===== config.mk =====
export PLATFORM = ihp-sg13g2
export DESIGN_NAME = craft_round_ctrl_flat
export DESIGN_NICKNAME = d
export VERILOG_FILES = /design/src/rtl/craft_pkg.sv /design/src/rtl/craft_round_ctrl_if.sv /design/src/rtl/craft_rc_gen.sv /design/src/rtl/craft_round_ctrl.sv /design/src/flat_wrapper.sv
export SDC_FILE = /design/constraint.sdc
export NUM_CORES = 1
export LEC_CHECK = 0
export BUFFER_PORTS_ARGS = -buffer_cell sg13g2_buf_2
export CORE_AREA = 30 30 93 96
export DETAILED_ROUTE_END_ITERATION = 10
export DIE_AREA = 0 0 123 126
export PLACE_DENSITY = 0.65
export SLEW_MARGIN = 10
export SYNTH_ARGS = -nofsm -noshare
export SYNTH_HDL_FRONTEND = slang
export SYNTH_HIERARCHICAL = 1
export SYNTH_SLANG_ARGS = --single-unit

===== constraint.sdc =====
create_clock -name clk -period 1.2 [get_ports clk]
set_input_delay 0.24 -clock clk [delete_from_list [all_inputs] [get_ports clk]]
set_output_delay 0.24 -clock clk [all_outputs]
set_load 0.03 [all_outputs]

===== src/rtl/craft_pkg.sv =====
// Shared types, constants and round-constant helpers for the CRAFT round sequencer.
// Constant layout is {a[3:0], 1'b0, b[2:0]}, with a/b two small LFSRs.
package craft_pkg;

    localparam logic [7:0] RC_INIT    = 8'h11;
    localparam int         ROUNDS_MIN = 2;
    localparam int         ROUNDS_MAX = 32;

    typedef enum logic [1:0] {
        ST_IDLE = 2'd0,
        ST_LOAD = 2'd1,
        ST_RUN  = 2'd2,
        ST_DONE = 2'd3
    } state_t;

    // Forward step: a <= {a[1]^a[0], a[3:1]}, b <= {b[1]^b[0], b[2:1]}.
    function automatic logic [7:0] rc_step(input logic [7:0] v);
        return {v[5] ^ v[4], v[7:5], 1'b0, v[1] ^ v[0], v[2:1]};
    endfunction

    // Inverse step: a <= {a[2:0], a[3]^a[0]}, b <= {b[1:0], b[2]^b[0]}.
    function automatic logic [7:0] rc_step_inv(input logic [7:0] v);
        return {v[6:4], v[7] ^ v[4], 1'b0, v[1:0], v[2] ^ v[0]};
    endfunction

    // Constant for round n, evaluated at elaboration for the decrypt start value.
    function automatic logic [7:0] rc_at(input int n);
        logic [7:0] r;
        r = RC_INIT;
        for (int i = 0; i < n; i++) r = rc_step(r);
        return r;
    endfunction

endpackage


===== src/rtl/craft_round_ctrl_if.sv =====
// Request / round-strobe / result bundle between the CRAFT sequencer and its user.
// Handshakes: a request transfers on an edge with in_valid && in_ready; a result transfers on an edge with out_valid && out_ready; abort overrides both.
interface craft_round_ctrl_if;
    logic       in_valid;
    logic       in_ready;
    logic       decrypt;
    logic       abort;
    logic       load_en;
    logic       round_en;
    logic [4:0] round_idx;
    logic       last_round;
    logic [7:0] rc;
    logic [1:0] tk_sel;
    logic       out_valid;
    logic       out_ready;
    logic       busy;

    modport master (
        output in_valid, decrypt, abort, out_ready,
        input  in_ready, load_en, round_en, round_idx, last_round, rc, tk_sel, out_valid, busy
    );

    modport slave (
        input  in_valid, decrypt, abort, out_ready,
        output in_ready, load_en, round_en, round_idx, last_round, rc, tk_sel, out_valid, busy
    );
endinterface


===== src/rtl/craft_rc_gen.sv =====
// Round-constant generator: the a/b LFSR pair with reinit, parallel load and step.
// CRAFT_DECRYPT_EN adds the inverse step selected by dir; otherwise dir is ignored.
module craft_rc_gen
    import craft_pkg::*;
(
    input  logic       clk,
    input  logic       rst_n,
    input  logic       init,
    input  logic       load,
    input  logic [7:0] load_val,
    input  logic       ce,
    input  logic       dir,
    output logic [7:0] rc
);

    logic [7:0] rc_q;
    logic [7:0] rc_next;

`ifdef CRAFT_DECRYPT_EN
    assign rc_next = dir ? rc_step_inv(rc_q) : rc_step(rc_q);
`else
    logic unused_dir;
    assign unused_dir = dir;
    assign rc_next    = rc_step(rc_q);
`endif

    always_ff @(posedge clk or negedge rst_n) begin
        if (!rst_n)    rc_q <= RC_INIT;
        else if (init) rc_q <= RC_INIT;
        else if (load) rc_q <= load_val;
        else if (ce)   rc_q <= rc_next;
    end

    assign rc = rc_q;

endmodule


===== src/rtl/craft_round_ctrl.sv =====
// CRAFT round sequencer: IDLE -> LOAD -> RUN (NUM_ROUNDS cycles) -> DONE, one block in flight.
// Optional feature macro: CRAFT_DECRYPT_EN (inverse constant schedule for decrypt requests).
module craft_round_ctrl
    import craft_pkg::*;
#(
    parameter int NUM_ROUNDS = 32
) (
    input  logic                clk,
    input  logic                rst_n,
    craft_round_ctrl_if.slave   bus,
    output state_t              dbg_state
);

    // Out-of-range round counts are clamped into the supported window.
    localparam int N = (NUM_ROUNDS < ROUNDS_MIN) ? ROUNDS_MIN :
                       (NUM_ROUNDS > ROUNDS_MAX) ? ROUNDS_MAX : NUM_ROUNDS;
    localparam logic [4:0] LAST = 5'(N - 1);

    state_t     state_q, state_d;
    logic [4:0] idx_q;
    logic       dec_q;
    logic       accept;
    logic       gen_init;
    logic [7:0] load_val;
    logic [7:0] rc_w;

    assign accept   = (state_q == ST_IDLE) && bus.in_valid && !bus.abort;
    assign gen_init = bus.abort || ((state_q == ST_DONE) && bus.out_ready);

    always_ff @(posedge clk or negedge rst_n) begin
        if (!rst_n) state_q <= ST_IDLE;
        else        state_q <= state_d;
    end

    always_comb begin
        state_d = state_q;
        case (state_q)
            ST_IDLE: if (bus.in_valid)     state_d = ST_LOAD;
            ST_LOAD:                       state_d = ST_RUN;
            ST_RUN:  if (idx_q == LAST)    state_d = ST_DONE;
            ST_DONE: if (bus.out_ready)    state_d = ST_IDLE;
            default:                       state_d = ST_IDLE;
        endcase
        if (bus.abort) state_d = ST_IDLE;
    end

    // The counter parks at LAST through DONE and is zero in IDLE and LOAD.
    always_ff @(posedge clk or negedge rst_n) begin
        if (!rst_n)                   idx_q <= '0;
        else if (bus.abort)           idx_q <= '0;
        else if (state_q == ST_RUN) begin
            if (idx_q != LAST)        idx_q <= idx_q + 5'd1;
        end
        else if (state_q == ST_DONE) begin
            if (bus.out_ready)        idx_q <= '0;
        end
        else                          idx_q <= '0;
    end

`ifdef CRAFT_DECRYPT_EN
    localparam logic [7:0] RC_DEC_START = rc_at(N - 1);

    always_ff @(posedge clk or negedge rst_n) begin
        if (!rst_n)      dec_q <= 1'b0;
        else if (accept) dec_q <= bus.decrypt;
    end

    assign load_val   = bus.decrypt ? RC_DEC_START : RC_INIT;
    assign bus.tk_sel = dec_q ? (LAST[1:0] - idx_q[1:0]) : idx_q[1:0];
`else
    logic unused_decrypt;
    assign unused_decrypt = bus.decrypt;
    assign dec_q          = 1'b0;
    assign load_val       = RC_INIT;
    assign bus.tk_sel     = idx_q[1:0];
`endif

    craft_rc_gen u_rc_gen (
        .clk      (clk),
        .rst_n    (rst_n),
        .init     (gen_init),
        .load     (accept),
        .load_val (load_val),
        .ce       (state_q == ST_RUN),
        .dir      (dec_q),
        .rc       (rc_w)
    );

    assign bus.in_ready   = (state_q == ST_IDLE);
    assign bus.busy       = (state_q != ST_IDLE);
    assign bus.load_en    = (state_q == ST_LOAD);
    assign bus.round_en   = (state_q == ST_RUN);
    assign bus.out_valid  = (state_q == ST_DONE);
    assign bus.round_idx  = idx_q;
    assign bus.last_round = (state_q == ST_RUN) && (idx_q == LAST);
    assign bus.rc         = rc_w;
    assign dbg_state      = state_q;

endmodule


===== src/flat_wrapper.sv =====
// flat-port wrapper written by rule: the top's interface ports become plain ports
module craft_round_ctrl_flat import craft_pkg::*;
#(
    parameter int NUM_ROUNDS = 32
)
  (clk, rst_n, dbg_state, bus_in_valid, bus_decrypt, bus_abort, bus_out_ready, bus_in_ready, bus_load_en, bus_round_en, bus_round_idx, bus_last_round, bus_rc, bus_tk_sel, bus_out_valid, bus_busy);
  craft_round_ctrl_if bus_i ();
  input  logic clk;
  input  logic rst_n;
  output state_t dbg_state;
  input wire logic [$bits(bus_i.in_valid)-1:0] bus_in_valid;
  input wire logic [$bits(bus_i.decrypt)-1:0] bus_decrypt;
  input wire logic [$bits(bus_i.abort)-1:0] bus_abort;
  input wire logic [$bits(bus_i.out_ready)-1:0] bus_out_ready;
  output wire logic [$bits(bus_i.in_ready)-1:0] bus_in_ready;
  output wire logic [$bits(bus_i.load_en)-1:0] bus_load_en;
  output wire logic [$bits(bus_i.round_en)-1:0] bus_round_en;
  output wire logic [$bits(bus_i.round_idx)-1:0] bus_round_idx;
  output wire logic [$bits(bus_i.last_round)-1:0] bus_last_round;
  output wire logic [$bits(bus_i.rc)-1:0] bus_rc;
  output wire logic [$bits(bus_i.tk_sel)-1:0] bus_tk_sel;
  output wire logic [$bits(bus_i.out_valid)-1:0] bus_out_valid;
  output wire logic [$bits(bus_i.busy)-1:0] bus_busy;
  assign bus_i.in_valid = bus_in_valid;
  assign bus_i.decrypt = bus_decrypt;
  assign bus_i.abort = bus_abort;
  assign bus_i.out_ready = bus_out_ready;
  assign bus_in_ready = bus_i.in_ready;
  assign bus_load_en = bus_i.load_en;
  assign bus_round_en = bus_i.round_en;
  assign bus_round_idx = bus_i.round_idx;
  assign bus_last_round = bus_i.last_round;
  assign bus_rc = bus_i.rc;
  assign bus_tk_sel = bus_i.tk_sel;
  assign bus_out_valid = bus_i.out_valid;
  assign bus_busy = bus_i.busy;
  craft_round_ctrl #(.NUM_ROUNDS(NUM_ROUNDS)) u_core (.clk(clk), .rst_n(rst_n), .bus(bus_i), .dbg_state(dbg_state));
endmodule

===== ihp-sg13g2_excerpts/config.mk =====
# Excerpt of ihp-sg13g2/config.mk
# The design's config.mk overrides what is set with ?=.
export DONT_USE_CELLS += \
sg13g2_lgcp_1 \
sg13g2_sighold \
sg13g2_slgcp_1 \
sg13g2_dfrbp_2
export MIN_ROUTING_LAYER    ?= Metal2
export MAX_ROUTING_LAYER    ?= Metal5

===== ihp-sg13g2_excerpts/tech.lef =====
# Excerpt of ihp-sg13g2/lef/sg13g2_tech.lef
LAYER Metal1
  TYPE ROUTING ;
  DIRECTION HORIZONTAL ;
  PITCH 0.42 ;
  WIDTH 0.16 ;
END Metal1
LAYER Metal2
  TYPE ROUTING ;
  DIRECTION VERTICAL ;
  PITCH 0.48 ;
  WIDTH 0.20 ;
END Metal2
LAYER Metal3
  TYPE ROUTING ;
  DIRECTION HORIZONTAL ;
  PITCH 0.42 ;
  WIDTH 0.20 ;
END Metal3
LAYER Metal4
  TYPE ROUTING ;
  DIRECTION VERTICAL ;
  PITCH 0.48 ;
  WIDTH 0.20 ;
END Metal4
LAYER Metal5
  TYPE ROUTING ;
  DIRECTION HORIZONTAL ;
  PITCH 0.42 ;
  WIDTH 0.20 ;
END Metal5
# Excerpt of ihp-sg13g2/lef/sg13g2_stdcell.lef
SITE CoreSite
  CLASS CORE ;
  SIZE 0.48 BY 3.78 ;
END CoreSite

===== ihp-sg13g2_excerpts/setRC.tcl =====
# Excerpt of ihp-sg13g2/setRC.tcl
# Resistance in kohm and capacitance in pF, per um of wire. Final timing uses extracted values instead.
set_layer_rc -layer Metal2 -resistance 2.53519E-03 -capacitance 1.69121E-04
set_layer_rc -layer Metal3 -resistance 1.54329E-03 -capacitance 1.82832E-04
set_layer_rc -layer Metal4 -resistance 6.31424E-04 -capacitance 1.66454E-04
set_layer_rc -layer Metal5 -resistance 6.84051E-04 -capacitance 8.57431E-05
set_wire_rc -signal -resistance 2.07259E-03 -capacitance 1.73072E-04
set_wire_rc -clock -resistance 2.48603E-03 -capacitance 1.44812E-04

===== ihp-sg13g2_excerpts/cells.lib =====
/* An excerpt, not the whole library; the values are those that the flow read. It holds, for a
   selection of cell families, the type with the most total area after synthesis of the first run.
   Some cells of the worst setup path after layout of the first run are included. Some of that
   path's arcs have their delay table, with only the index points near the path's slews and loads.
   Further tables are examples, with their first few index points only. Everything else is left out.
   */
/* ihp-sg13g2/lib/sg13g2_stdcell_typ_1p20V_25C.lib */
library (sg13g2_stdcell_typ_1p20V_25C) {
  delay_model : table_lookup;
  capacitive_load_unit (1,pf);
  leakage_power_unit : "1pW";
  time_unit : "1ns";
  voltage_unit : "1V";
  nom_temperature : 25;
  nom_voltage : 1.2;
  operating_conditions (sg13g2_stdcell_typ_1p20V_25C) {
    process : 1;
    temperature : 25;
    voltage : 1.2;
  }
  lu_table_template (TIMING_DELAY_7x7ds1) {
    variable_1 : input_net_transition;
    variable_2 : total_output_net_capacitance;
  }
  power_lut_template (passive_POWER_7x1ds1) {
    variable_1 : input_transition_time;
  }
  cell (sg13g2_a22oi_1) {
    area : 10.8486;
    cell_leakage_power : 138.865;
    pin (Y) {
      direction : "output";
      function : "!((A1*A2)+(B1*B2))";
      max_capacitance : 0.3;
    }
    pin (A1) {
      direction : "input";
      capacitance : 0.00310361;
      rise_capacitance : 0.00308057;
      fall_capacitance : 0.00312665;
    }
    pin (A2) {
      direction : "input";
      capacitance : 0.00309569;
      rise_capacitance : 0.00314706;
      fall_capacitance : 0.00304433;
    }
    pin (B1) {
      direction : "input";
      capacitance : 0.00303787;
      rise_capacitance : 0.00317505;
      fall_capacitance : 0.0029007;
    }
    pin (B2) {
      direction : "input";
      capacitance : 0.00301539;
      rise_capacitance : 0.00307879;
      fall_capacitance : 0.002952;
    }
  }
  cell (sg13g2_buf_2) {
    area : 9.072;
    pin (X) {
      direction : "output";
      function : "A";
      max_capacitance : 0.6;
      timing () {
        related_pin : "A";
        timing_sense : positive_unate;
        timing_type : combinational;
        cell_rise (TIMING_DELAY_7x7ds1) {
          index_1 ("0.0186, 0.0966");
          index_2 ("0.001, 0.0468, 0.078");
          values ( \
            "0.0560683, 0.126202, 0.169967", \
            "0.0935084, 0.164723, 0.20844" \
          );
        }
      }
    }
    pin (A) {
      direction : "input";
      capacitance : 0.00261926;
      rise_capacitance : 0.002663;
      fall_capacitance : 0.00257552;
    }
  }
  cell (sg13g2_dfrbpq_1) {
    area : 48.9888;
    cell_leakage_power : 510.516;
    pin (Q) {
      direction : "output";
      function : "IQ";
      max_capacitance : 0.3;
    }
    pin (CLK) {
      direction : "input";
      capacitance : 0.00276968;
      rise_capacitance : 0.00296935;
      fall_capacitance : 0.00253673;
      internal_power () {
        rise_power (passive_POWER_7x1ds1) {
          index_1 ("0.0186, 0.0966, 0.174");
          values ( \
            "0.0110468, 0.0106605, 0.0106869" \
          );
        }
      }
    }
    pin (D) {
      direction : "input";
      capacitance : 0.00141962;
      rise_capacitance : 0.00140953;
      fall_capacitance : 0.00142972;
    }
    pin (RESET_B) {
      direction : "input";
      capacitance : 0.00508666;
      rise_capacitance : 0.00509659;
      fall_capacitance : 0.00507838;
    }
    ff (IQ,IQN) {
      clear : "RESET_B'";
      clocked_on : "CLK";
      next_state : "D";
    }
  }
  cell (sg13g2_dfrbpq_2) {
    area : 50.8032;
    pin (Q) {
      direction : "output";
      function : "IQ";
      max_capacitance : 0.6;
      timing () {
        related_pin : "CLK";
        timing_sense : non_unate;
        timing_type : rising_edge;
        cell_fall (TIMING_DELAY_7x7ds1) {
          index_1 ("0.0186, 0.0966, 0.174");
          index_2 ("0.001, 0.0468");
          values ( \
            "0.166796, 0.229169", \
            "0.204373, 0.266674", \
            "0.229688, 0.291984" \
          );
        }
      }
    }
    pin (CLK) {
      direction : "input";
      capacitance : 0.00277906;
      rise_capacitance : 0.00297907;
      fall_capacitance : 0.00254571;
    }
    pin (D) {
      direction : "input";
      capacitance : 0.00142328;
      rise_capacitance : 0.00141333;
      fall_capacitance : 0.00143324;
    }
    pin (RESET_B) {
      direction : "input";
      capacitance : 0.00513072;
      rise_capacitance : 0.00514108;
      fall_capacitance : 0.00512209;
    }
    ff (IQ,IQN) {
      clear : "RESET_B'";
      clocked_on : "CLK";
      next_state : "D";
    }
  }
  cell (sg13g2_inv_1) {
    area : 5.4432;
    pin (Y) {
      direction : "output";
      function : "!(A)";
      max_capacitance : 0.3;
      timing () {
        related_pin : "A";
        timing_sense : negative_unate;
        timing_type : combinational;
        cell_rise (TIMING_DELAY_7x7ds1) {
          index_1 ("0.0186, 0.0966, 0.174, 0.3294");
          index_2 ("0.001, 0.0234, 0.039");
          values ( \
            "0.0205647, 0.0848969, 0.128137", \
            "0.0398334, 0.127379, 0.172342", \
            "0.0494593, 0.16103, 0.211237", \
            "0.06145, 0.213087, 0.276414" \
          );
        }
      }
    }
    pin (A) {
      direction : "input";
      capacitance : 0.00286745;
      rise_capacitance : 0.0029192;
      fall_capacitance : 0.00281571;
    }
  }
  cell (sg13g2_nand2b_1) {
    area : 9.072;
    cell_leakage_power : 128.618;
    pin (Y) {
      direction : "output";
      function : "!(!A_N*B)";
      max_capacitance : 0.3;
    }
    pin (A_N) {
      direction : "input";
      capacitance : 0.00224218;
      rise_capacitance : 0.0022721;
      fall_capacitance : 0.00221226;
    }
    pin (B) {
      direction : "input";
      capacitance : 0.00302537;
      rise_capacitance : 0.00314371;
      fall_capacitance : 0.00290704;
    }
  }
  cell (sg13g2_nand3_1) {
    area : 9.072;
    pin (Y) {
      direction : "output";
      function : "!(A*B*C)";
      max_capacitance : 0.3;
      timing () {
        related_pin : "A";
        timing_sense : negative_unate;
        timing_type : combinational;
        cell_fall (TIMING_DELAY_7x7ds1) {
          index_1 ("0.0186, 0.0966");
          index_2 ("0.001, 0.0234");
          values ( \
            "0.0439296, 0.180243", \
            "0.0694206, 0.217081" \
          );
        }
      }
    }
    pin (A) {
      direction : "input";
      capacitance : 0.00287977;
      rise_capacitance : 0.00291574;
      fall_capacitance : 0.0028438;
    }
    pin (B) {
      direction : "input";
      capacitance : 0.00300949;
      rise_capacitance : 0.00311491;
      fall_capacitance : 0.00290407;
    }
    pin (C) {
      direction : "input";
      capacitance : 0.00297917;
      rise_capacitance : 0.00310025;
      fall_capacitance : 0.00285809;
    }
  }
  cell (sg13g2_nor2_1) {
    area : 7.2576;
    cell_leakage_power : 82.9235;
    pin (Y) {
      direction : "output";
      function : "!(A+B)";
      max_capacitance : 0.3;
    }
    pin (A) {
      direction : "input";
      capacitance : 0.00304068;
      rise_capacitance : 0.00301218;
      fall_capacitance : 0.00306918;
    }
    pin (B) {
      direction : "input";
      capacitance : 0.00291906;
      rise_capacitance : 0.00299277;
      fall_capacitance : 0.00284534;
    }
  }
  cell (sg13g2_o21ai_1) {
    area : 9.072;
    cell_leakage_power : 126.64;
    pin (Y) {
      direction : "output";
      function : "!((A1+A2)*B1)";
      max_capacitance : 0.3;
    }
    pin (A1) {
      direction : "input";
      capacitance : 0.00337155;
      rise_capacitance : 0.00346418;
      fall_capacitance : 0.00327892;
    }
    pin (A2) {
      direction : "input";
      capacitance : 0.0033406;
      rise_capacitance : 0.00352754;
      fall_capacitance : 0.00315366;
    }
    pin (B1) {
      direction : "input";
      capacitance : 0.00320963;
      rise_capacitance : 0.00329962;
      fall_capacitance : 0.00311964;
    }
  }
}

# The excerpt's cells in the synthesized netlist of the first run
[synth_cell_usage]
columns = ["lib_cell", "n", "total_area_um2"]
rows = [
  ["dfrbpq_1", 15, 734.8],
  ["o21ai_1", 11, 99.8],
  ["nand2b_1", 8, 72.6],
  ["a22oi_1", 6, 65.1],
  ["nand3_1", 7, 63.5],
  ["nor2_1", 7, 50.8],
  ["inv_1", 7, 38.1],
  ["types not in the excerpt (20)", 41, 471.7],
  ["all cells", 102, 1596.4],
]

# Worst setup path after layout of the first run, arc by arc
# Extracted parasitics: loads include the wires, and delays are computed at the effective capacitance, not at the whole load.
[layout_path_start]
kind = "register to output"
launch_clock_arrival_ns = 0.1798
[layout_path_arcs]
columns = ["lib_cell", "arc", "edges", "wire_delay_in_ns", "input_transition_ns", "load_cap_pF", "arc_delay_ns", "out_arrival_ns"]
rows = [
  ["dfrbpq_2", "CLK to Q", "rise to fall", 0.0000, 0.0464, 0.0241, 0.2114, 0.3912],
  ["nand2b_2", "A_N to Y", "fall to fall", 0.0002, 0.0495, 0.0180, 0.1379, 0.5293],
  ["inv_4", "A to Y", "fall to rise", 0.0001, 0.0714, 0.0414, 0.0638, 0.5932],
  ["nand3_1", "A to Y", "rise to fall", 0.0004, 0.0570, 0.0102, 0.1148, 0.7084],
  ["inv_1", "A to Y", "fall to rise", 0.0001, 0.1082, 0.0041, 0.0540, 0.7625],
  ["buf_2", "A to X", "rise to rise", 0.0000, 0.0414, 0.0329, 0.1157, 0.8783],
]
[layout_path_end]
arrival_time_ns = 0.8788
t_required_ns = 0.9600
slack_ns = 0.0812

==> results of run 1 <==
kinds of logic after synthesis:
logic type / after synthesis / share of synthesized area, %
buffers and inverters: 13 / 9.55
other: 2 / 0.909
flip-flops: 15 / 46.0
multiplexers: 3 / 3.52
AO/OA/AOI/OAI: 25 / 15.1
XOR/XNOR: 2 / 1.82
AND/OR/NAND/NOR: 42 / 23.1
through the flow:
stage	util, %	worst slack, ps	instances	instance area [µm²]
CTS	47.0	14.3	142	1880
floorplan	-	40.8	108	1650
global route	47.2	28.1	142	1890
detailed placement	45.6	143	136	1830
global placement	45.6	166	136	1830
finish	47.2	81.2	142	1890
layout by cell type, fill, tap and decap left out, types with 3 or more instances in the layout:
cell type,count
o21ai_1,11
tielo,6
nand3_1,7
nor2_2,3
a22oi_1,6
nand2b_1,7
buf_2,32
nor2b_1,5
nand2_1,6
buf_1,6
inv_1,7
a21oi_1,7
dfrbpq_1,11
dfrbpq_2,4
nor2_1,6
power groups by stage:
stage / clock (mW) / sequential (mW) / combinational [mW]
2_1_floorplan: 0 / 0.756 / 0.110
3_3_place_gp: 0 / 0.737 / 0.178
3_5_place_dp: 0 / 0.738 / 0.181
4_1_cts: 0.205 / 0.729 / 0.182
5_1_grt: 0.222 / 0.733 / 0.195
6_report: 0.197 / 0.730 / 0.179
worst reg2reg max path: stages, from the launching register on:
cell and delay (ps):
dfrbpq_2 220, nor2_2 110, inv_2 40, nor3_1 80, buf_1 170, buf_1 140, nand2b_1 70, o21ai_1 50
nor2_1 40
metal layers:
metal / up-vias / global-route usage [%] / share of wire, %
Metal1: 420 / - / -
Metal2: 312 / 8.60 / 60
Metal3: 7 / 4.25 / 39
Metal4: 0 / 0 / 0.69
Metal5: - / 0 / 0
final timing paths:
kind,startpoint,endpoint,slack (ps),cells past startpoint
min in group asynchronous,rst_n,u_core/dbg_state[0],300,1
max in group asynchronous,rst_n,u_core/u_rc_gen/rc[7],680,2
worst max register to register,u_core/dbg_state[1],u_core/u_rc_gen/rc[5],170,8
worst max-delay path,u_core/dbg_state[0],bus_last_round,80,5
worst min-delay path,bus_abort,u_core/dbg_state[0],230,2
worst min register to register,u_core/bus.round_idx[2],u_core/bus.round_idx[2],320,2
cell usage after synthesis:
library cell / n / area share (%)
and3_2: 1 / 0.80
a21oi_1: 7 / 4.0
nand3_1: 7 / 4.0
xor2_1: 2 / 1.8
buf_1: 2 / 0.91
nand2_1: 6 / 2.7
buf_8: 2 / 3.0
nand2b_1: 8 / 4.5
buf_16: 1 / 2.8
mux2_2: 1 / 1.3
nor2_1: 7 / 3.2
inv_1: 7 / 2.4
mux2_1: 2 / 2.3
tielo: 1 / 0.45
inv_2: 1 / 0.45
o21ai_1: 11 / 6.3
nor2b_1: 5 / 2.8
and2_2: 1 / 0.68
nor2_2: 2 / 1.4
dfrbpq_1: 15 / 46
tiehi: 1 / 0.45
a22oi_1: 6 / 4.1
nand2_2: 1 / 0.68
and2_1: 1 / 0.57
or2_1: 2 / 1.1
a21o_1: 1 / 0.80
nor3_1: 1 / 0.57
final cells by class:
class	count	area [µm²]	share of cell area, %
repair buffers	33	288	15.2
multi-input cells	72	704	37.2
flip-flops and latches	15	742	39.2
inverters	8	50.8	2.68
tie cells	8	58.1	3.07
clock buffers	5	45.4	2.39
clock inverters	1	5.44	0.287
what timing repair did:
item / 4_1_cts / 5_1_grt
endpoints found under the hold margin: 0 / 0
pin swaps: 0 / 0
gates resized for setup: 2 / 4
setup buffers: 0 / 0
setup endpoints to repair: 1 / 1
flip-flops by register name (all words and copies together) (netlist names):
| name | flops |
|---|---|
| u_core/u_rc_gen/rc | 8 |
| u_core/bus.round_idx | 5 |
| u_core/dbg_state | 2 |
==> results.sh, run 1 <==
export IMPL_drc=0
export IMPL_cp_num_buf_inv=3
export IMPL_internal_power_mw=0.868
export IMPL_synth_seq_cells=15
export IMPL_netlist_area_um2=1600
export IMPL_crit_fanout=8
export IMPL_clkPwrFrac_pct=17.8
export IMPL_final_nets=149
export IMPL_p_leak_nw=138
export IMPL_rows=17
export IMPL_fill_cells=257
export IMPL_fin_crit_sh_pct=93.2
export IMPL_drt_metal2_wl_um=2030
export IMPL_cts_tree="built"
export IMPL_crit_required_ps=960
export IMPL_grt_pass1_wl_um=5050
export IMPL_p_seq_share_pct=66.0
export IMPL_max_cap_viol_count=0
export IMPL_path_cells="nand2b_2 -> inv_4 -> nand3_1 -> inv_1 -> buf_2"
export IMPL_cts_sink_count=15
export IMPL_grt_pass1_vias=777
export IMPL_routed_wl_um=3350
export IMPL_wl_metal3_um=1300
export IMPL_dr_pass1_iters=4
export IMPL_ir_drop_uv=2780
export IMPL_drv_fanout=0
export IMPL_routedWlPerCell_um=23.6
export IMPL_clk_path_buf_depth=2
export IMPL_avgSynthCellArea_um2=15.7
export IMPL_syn_inst=102
export IMPL_status="finished, final reports clean"
export IMPL_layout_min_cycle_time_ps=1120
export IMPL_die_area_um2=15500
export IMPL_cts_buffers_inserted=5
export IMPL_critPathKind="register to output port"
export IMPL_dpl_hpwl_um=2680
export IMPL_htree_levels=2
export IMPL_startpoint_type="register"
export IMPL_rsz0062_at_grt="false"
export IMPL_ys_seq_area_share_pct=46.0
export IMPL_fin_hold_ws_ps=225
export IMPL_die_y_um=126
export IMPL_grt_util_all_layers_pct=3.07
export IMPL_setup_viol=0
export IMPL_routed_via_density=5.20
export IMPL_clkLatencyLatePin_ps=180
export IMPL_dr_total_vias=739
export IMPL_hold_viol=0
export IMPL_globalplace_congestion=0.509
export IMPL_timing_fmax_mhz=894
export IMPL_arrival_ps=880
export IMPL_clkTransAtPathRegs_ps=50
export IMPL_crit_path_top_delay_cell="dfrbpq_2"
export IMPL_hold_buffers=0
export IMPL_syn_to_final_growth_pct=18.6
export IMPL_synth_cell_types=27
export IMPL_initial_core_util_pct=39.8
export IMPL_tns_ps=0
export IMPL_p_comb_share_pct=16.2
export IMPL_critPathMaxStageDelay_ps=210
export IMPL_gr_total_overflow=0
export IMPL_fin_skew_ps=6.64
export IMPL_min_path_type="input port to register"
export IMPL_wl_metal4_um=23
export IMPL_slew_headroom_pct=93.5
export IMPL_n_tap_cell=0
export IMPL_num_antenna_cells=0
export IMPL_switching_share_pct=21.5
export IMPL_p_per_area_nw_per_um2=584
export IMPL_ys_warn_count=5
export IMPL_netSwitchingPower_mw=0.238
export IMPL_io_pins=29
export IMPL_cts_root_buf="buf_2"
export IMPL_worst_pin_slew_ps=162
export IMPL_maxSlewViolCount=0
export IMPL_core_um2=4010
export IMPL_power_mw=1.11
export IMPL_drive_gt1_share_pct=32.4
export IMPL_grt_max_degree=9
export IMPL_critPathCaptureType="output port"
export IMPL_drtIter0Drc=67
export IMPL_ant_nets=0
export IMPL_numPortBuffers=27
export IMPL_fp_dieW_um=123
export IMPL_antenna_found_initial=0
export IMPL_path_delay_family="simple AND/OR/NAND/NOR gates"
Note: power is estimated with default switching activity, not from simulation.
==> run 2: changes to the inputs <==
GPL_TIMING_DRIVEN = 0   (was not set)
==> run 2 against run 1 <==
  * Via count rose by 7.3%
  * Cell area grew 7.6%
  * Critical path depth unchanged
  * Sequential power is essentially flat
  * Combinational power grew 12%
  * First-iteration DRC count fell by 15%
  * Worst setup slack lost 8.6 ps
  * Non-clock buffer count increased by 6
  * Highest routed layer unchanged
==> results.sh, run 2 (synthesized netlist as in run 1, its figures left out) <==
export IMPL_status="finished, final reports clean"
export IMPL_cts_tree="built"
export IMPL_die_y_um=126
export IMPL_worst_pin_slew_ps=241
export IMPL_hold_start="bus_out_ready"
export IMPL_grt_pass1_wl_um=5300
export IMPL_dr_total_vias=793
export IMPL_timing_fmax_mhz=887
export IMPL_gr_total_overflow=0
export IMPL_hold_depth=2
export IMPL_grt_util_all_layers_pct=3.21
export IMPL_hold_end="u_core/dbg_state[1]"
export IMPL_clkTransAtPathRegs_ps=50
export IMPL_setup_viol=0
export IMPL_min_path_type="input port to register"
export IMPL_antenna_found_initial=0
export IMPL_dpl_cell_area_um2=1930
export IMPL_fin_area_um2=2040
export IMPL_syn_to_final_growth_pct=27.6
export IMPL_rows=17
export IMPL_io_pins=29
export IMPL_ir_drop_uv=1910
export IMPL_dr_pass1_iters=4
export IMPL_fp_dieW_um=123
export IMPL_arrival_ps=890
export IMPL_clk_path_buf_depth=2
export IMPL_numPortBuffers=27
export IMPL_htree_levels=2
export IMPL_num_antenna_cells=0
export IMPL_globalplace_congestion=0.510
export IMPL_drc=0
export IMPL_reg2reg_depth=7
export IMPL_fin_crit_sh_pct=94.0
export IMPL_die_area_um2=15500
export IMPL_grt_pass1_vias=813
export IMPL_critPathCaptureType="output port"
export IMPL_p_per_area_nw_per_um2=555
export IMPL_rsz0062_at_grt="false"
export IMPL_r2r_start="u_core/dbg_state[0]"
export IMPL_max_cap_viol_count=0
export IMPL_initial_core_util_pct=39.8
export IMPL_hold_viol=0
export IMPL_ant_nets=0
export IMPL_hold_buffers=0
export IMPL_dpl_hpwl_um=2750
export IMPL_fill_cells=244
export IMPL_routed_via_density=5.36
export IMPL_grt_max_degree=9
export IMPL_n_tap_cell=0
export IMPL_drv_fanout=0
export IMPL_final_cell_mix="buf_2 (32), dfrbpq_1 (12), o21ai_1 (11)"
export IMPL_critPathKind="register to output port"
export IMPL_largest_register_ffs=8
export IMPL_final_nets=155
export IMPL_routedWlPerCell_um=23.6
export IMPL_final_common_cell="buf_2"
export IMPL_fin_hold_ws_ps=216
export IMPL_cts_buffers_inserted=5
export IMPL_p_leak_nw=134
export IMPL_tns_ps=0
export IMPL_routed_wl_um=3490
export IMPL_crit_required_ps=960
export IMPL_core_um2=4010
export IMPL_maxSlewViolCount=0
export IMPL_cts_root_buf="buf_2"
export IMPL_reg2reg_to="u_core/u_rc_gen/rc[5]"
export IMPL_cts_sink_count=15
export IMPL_crit_fanout=8
export IMPL_fin_skew_ps=11.8
export IMPL_r2r_setup_slack_ps=150
export IMPL_regArea_um2=740
export IMPL_drtIter0Drc=57
export IMPL_drive_gt1_share_pct=34.5
export IMPL_startpoint_type="register"
export IMPL_clkLatencyLatePin_ps=190
export IMPL_slew_headroom_pct=90.4
export IMPL_layout_min_cycle_time_ps=1130
export IMPL_multiInputGateArea_um2=711
==> run 2: changes by cell type in the layout (fill, tap and decap cells not counted) <==
cell,change
buf_16,+1
dfrbpq_2,-1
buf_1,+1
nor3_1,-1
dfrbpq_1,+1
nor3_2,+1
buf_8,+3
buf_4,+1
==> run 2: worst max path at each step <==
stage	to	start	slack [ps]
floorplan	u_core/u_rc_gen/rc[7]	u_core/dbg_state[1]	40
global placement	u_core/u_rc_gen/rc[2]	u_core/dbg_state[1]	170
detailed placement	u_core/u_rc_gen/rc[5]	u_core/dbg_state[1]	20
CTS	bus_last_round	u_core/dbg_state[0]	0.1
global route	bus_last_round	u_core/bus.round_idx[1]	4
finish	bus_last_round	u_core/bus.round_idx[0]	70
==> run 2: area by class of cell <==
| type | instances | share of cell area (%) |
|---|---|---|
| Sequential cell | 15 | 36.3 |
| Multi-Input combinational cell | 72 | 34.9 |
| Timing Repair Buffer | 34 | 15.7 |
| Buffer | 5 | 5.25 |
| Tie cell | 8 | 2.85 |
| Inverter | 8 | 2.49 |
| Clock buffer | 5 | 2.23 |
| Clock inverter | 1 | 0.267 |
==> run 2: per-layer routing <==
layer,up-vias,routed length [µm],track usage (%)
Metal4,0,42,0
Metal5,-,0,0
Metal2,342,2080,9.14
Metal1,435,-,-
Metal3,16,1370,4.32
==> run 2: repair_timing <==
action | 4_1_cts | 5_1_grt
pin swaps | 1 | 1
resized for setup | 2 | 9
setup buffers | 1 | 1
endpoints found under the setup margin | 1 | 7
==> run 2: power breakdown <==
| part | internal (mW) | switching (mW) | total [mW] |
|---|---|---|---|
| registers | 0.713 | 0.0180 | 0.731 |
| logic | 0.0876 | 0.113 | 0.200 |
| clock network | 0.0848 | 0.115 | 0.200 |
| total | 0.885 | 0.246 | 1.13 |
==> run 2: metrics by stage <==
step,std cells,worst slack [ps],utilization [%],total power [mW]
6_report,148,72.6,50.8,1.13
5_1_grt,148,4.23,50.8,1.17
4_1_cts,147,0.105,49.6,1.13
3_5_place_dp,140,20.9,48.1,0.935
3_3_place_gp,135,175,47.1,0.928
2_1_floorplan,108,40.8,-,0.866
==> run 2: critical path, stage by stage (launching register included) <==
cell and delay [ps]:
dfrbpq_2 210, buf_8 80, and3_2 160, nand3_1 100, inv_1 50, buf_4 110
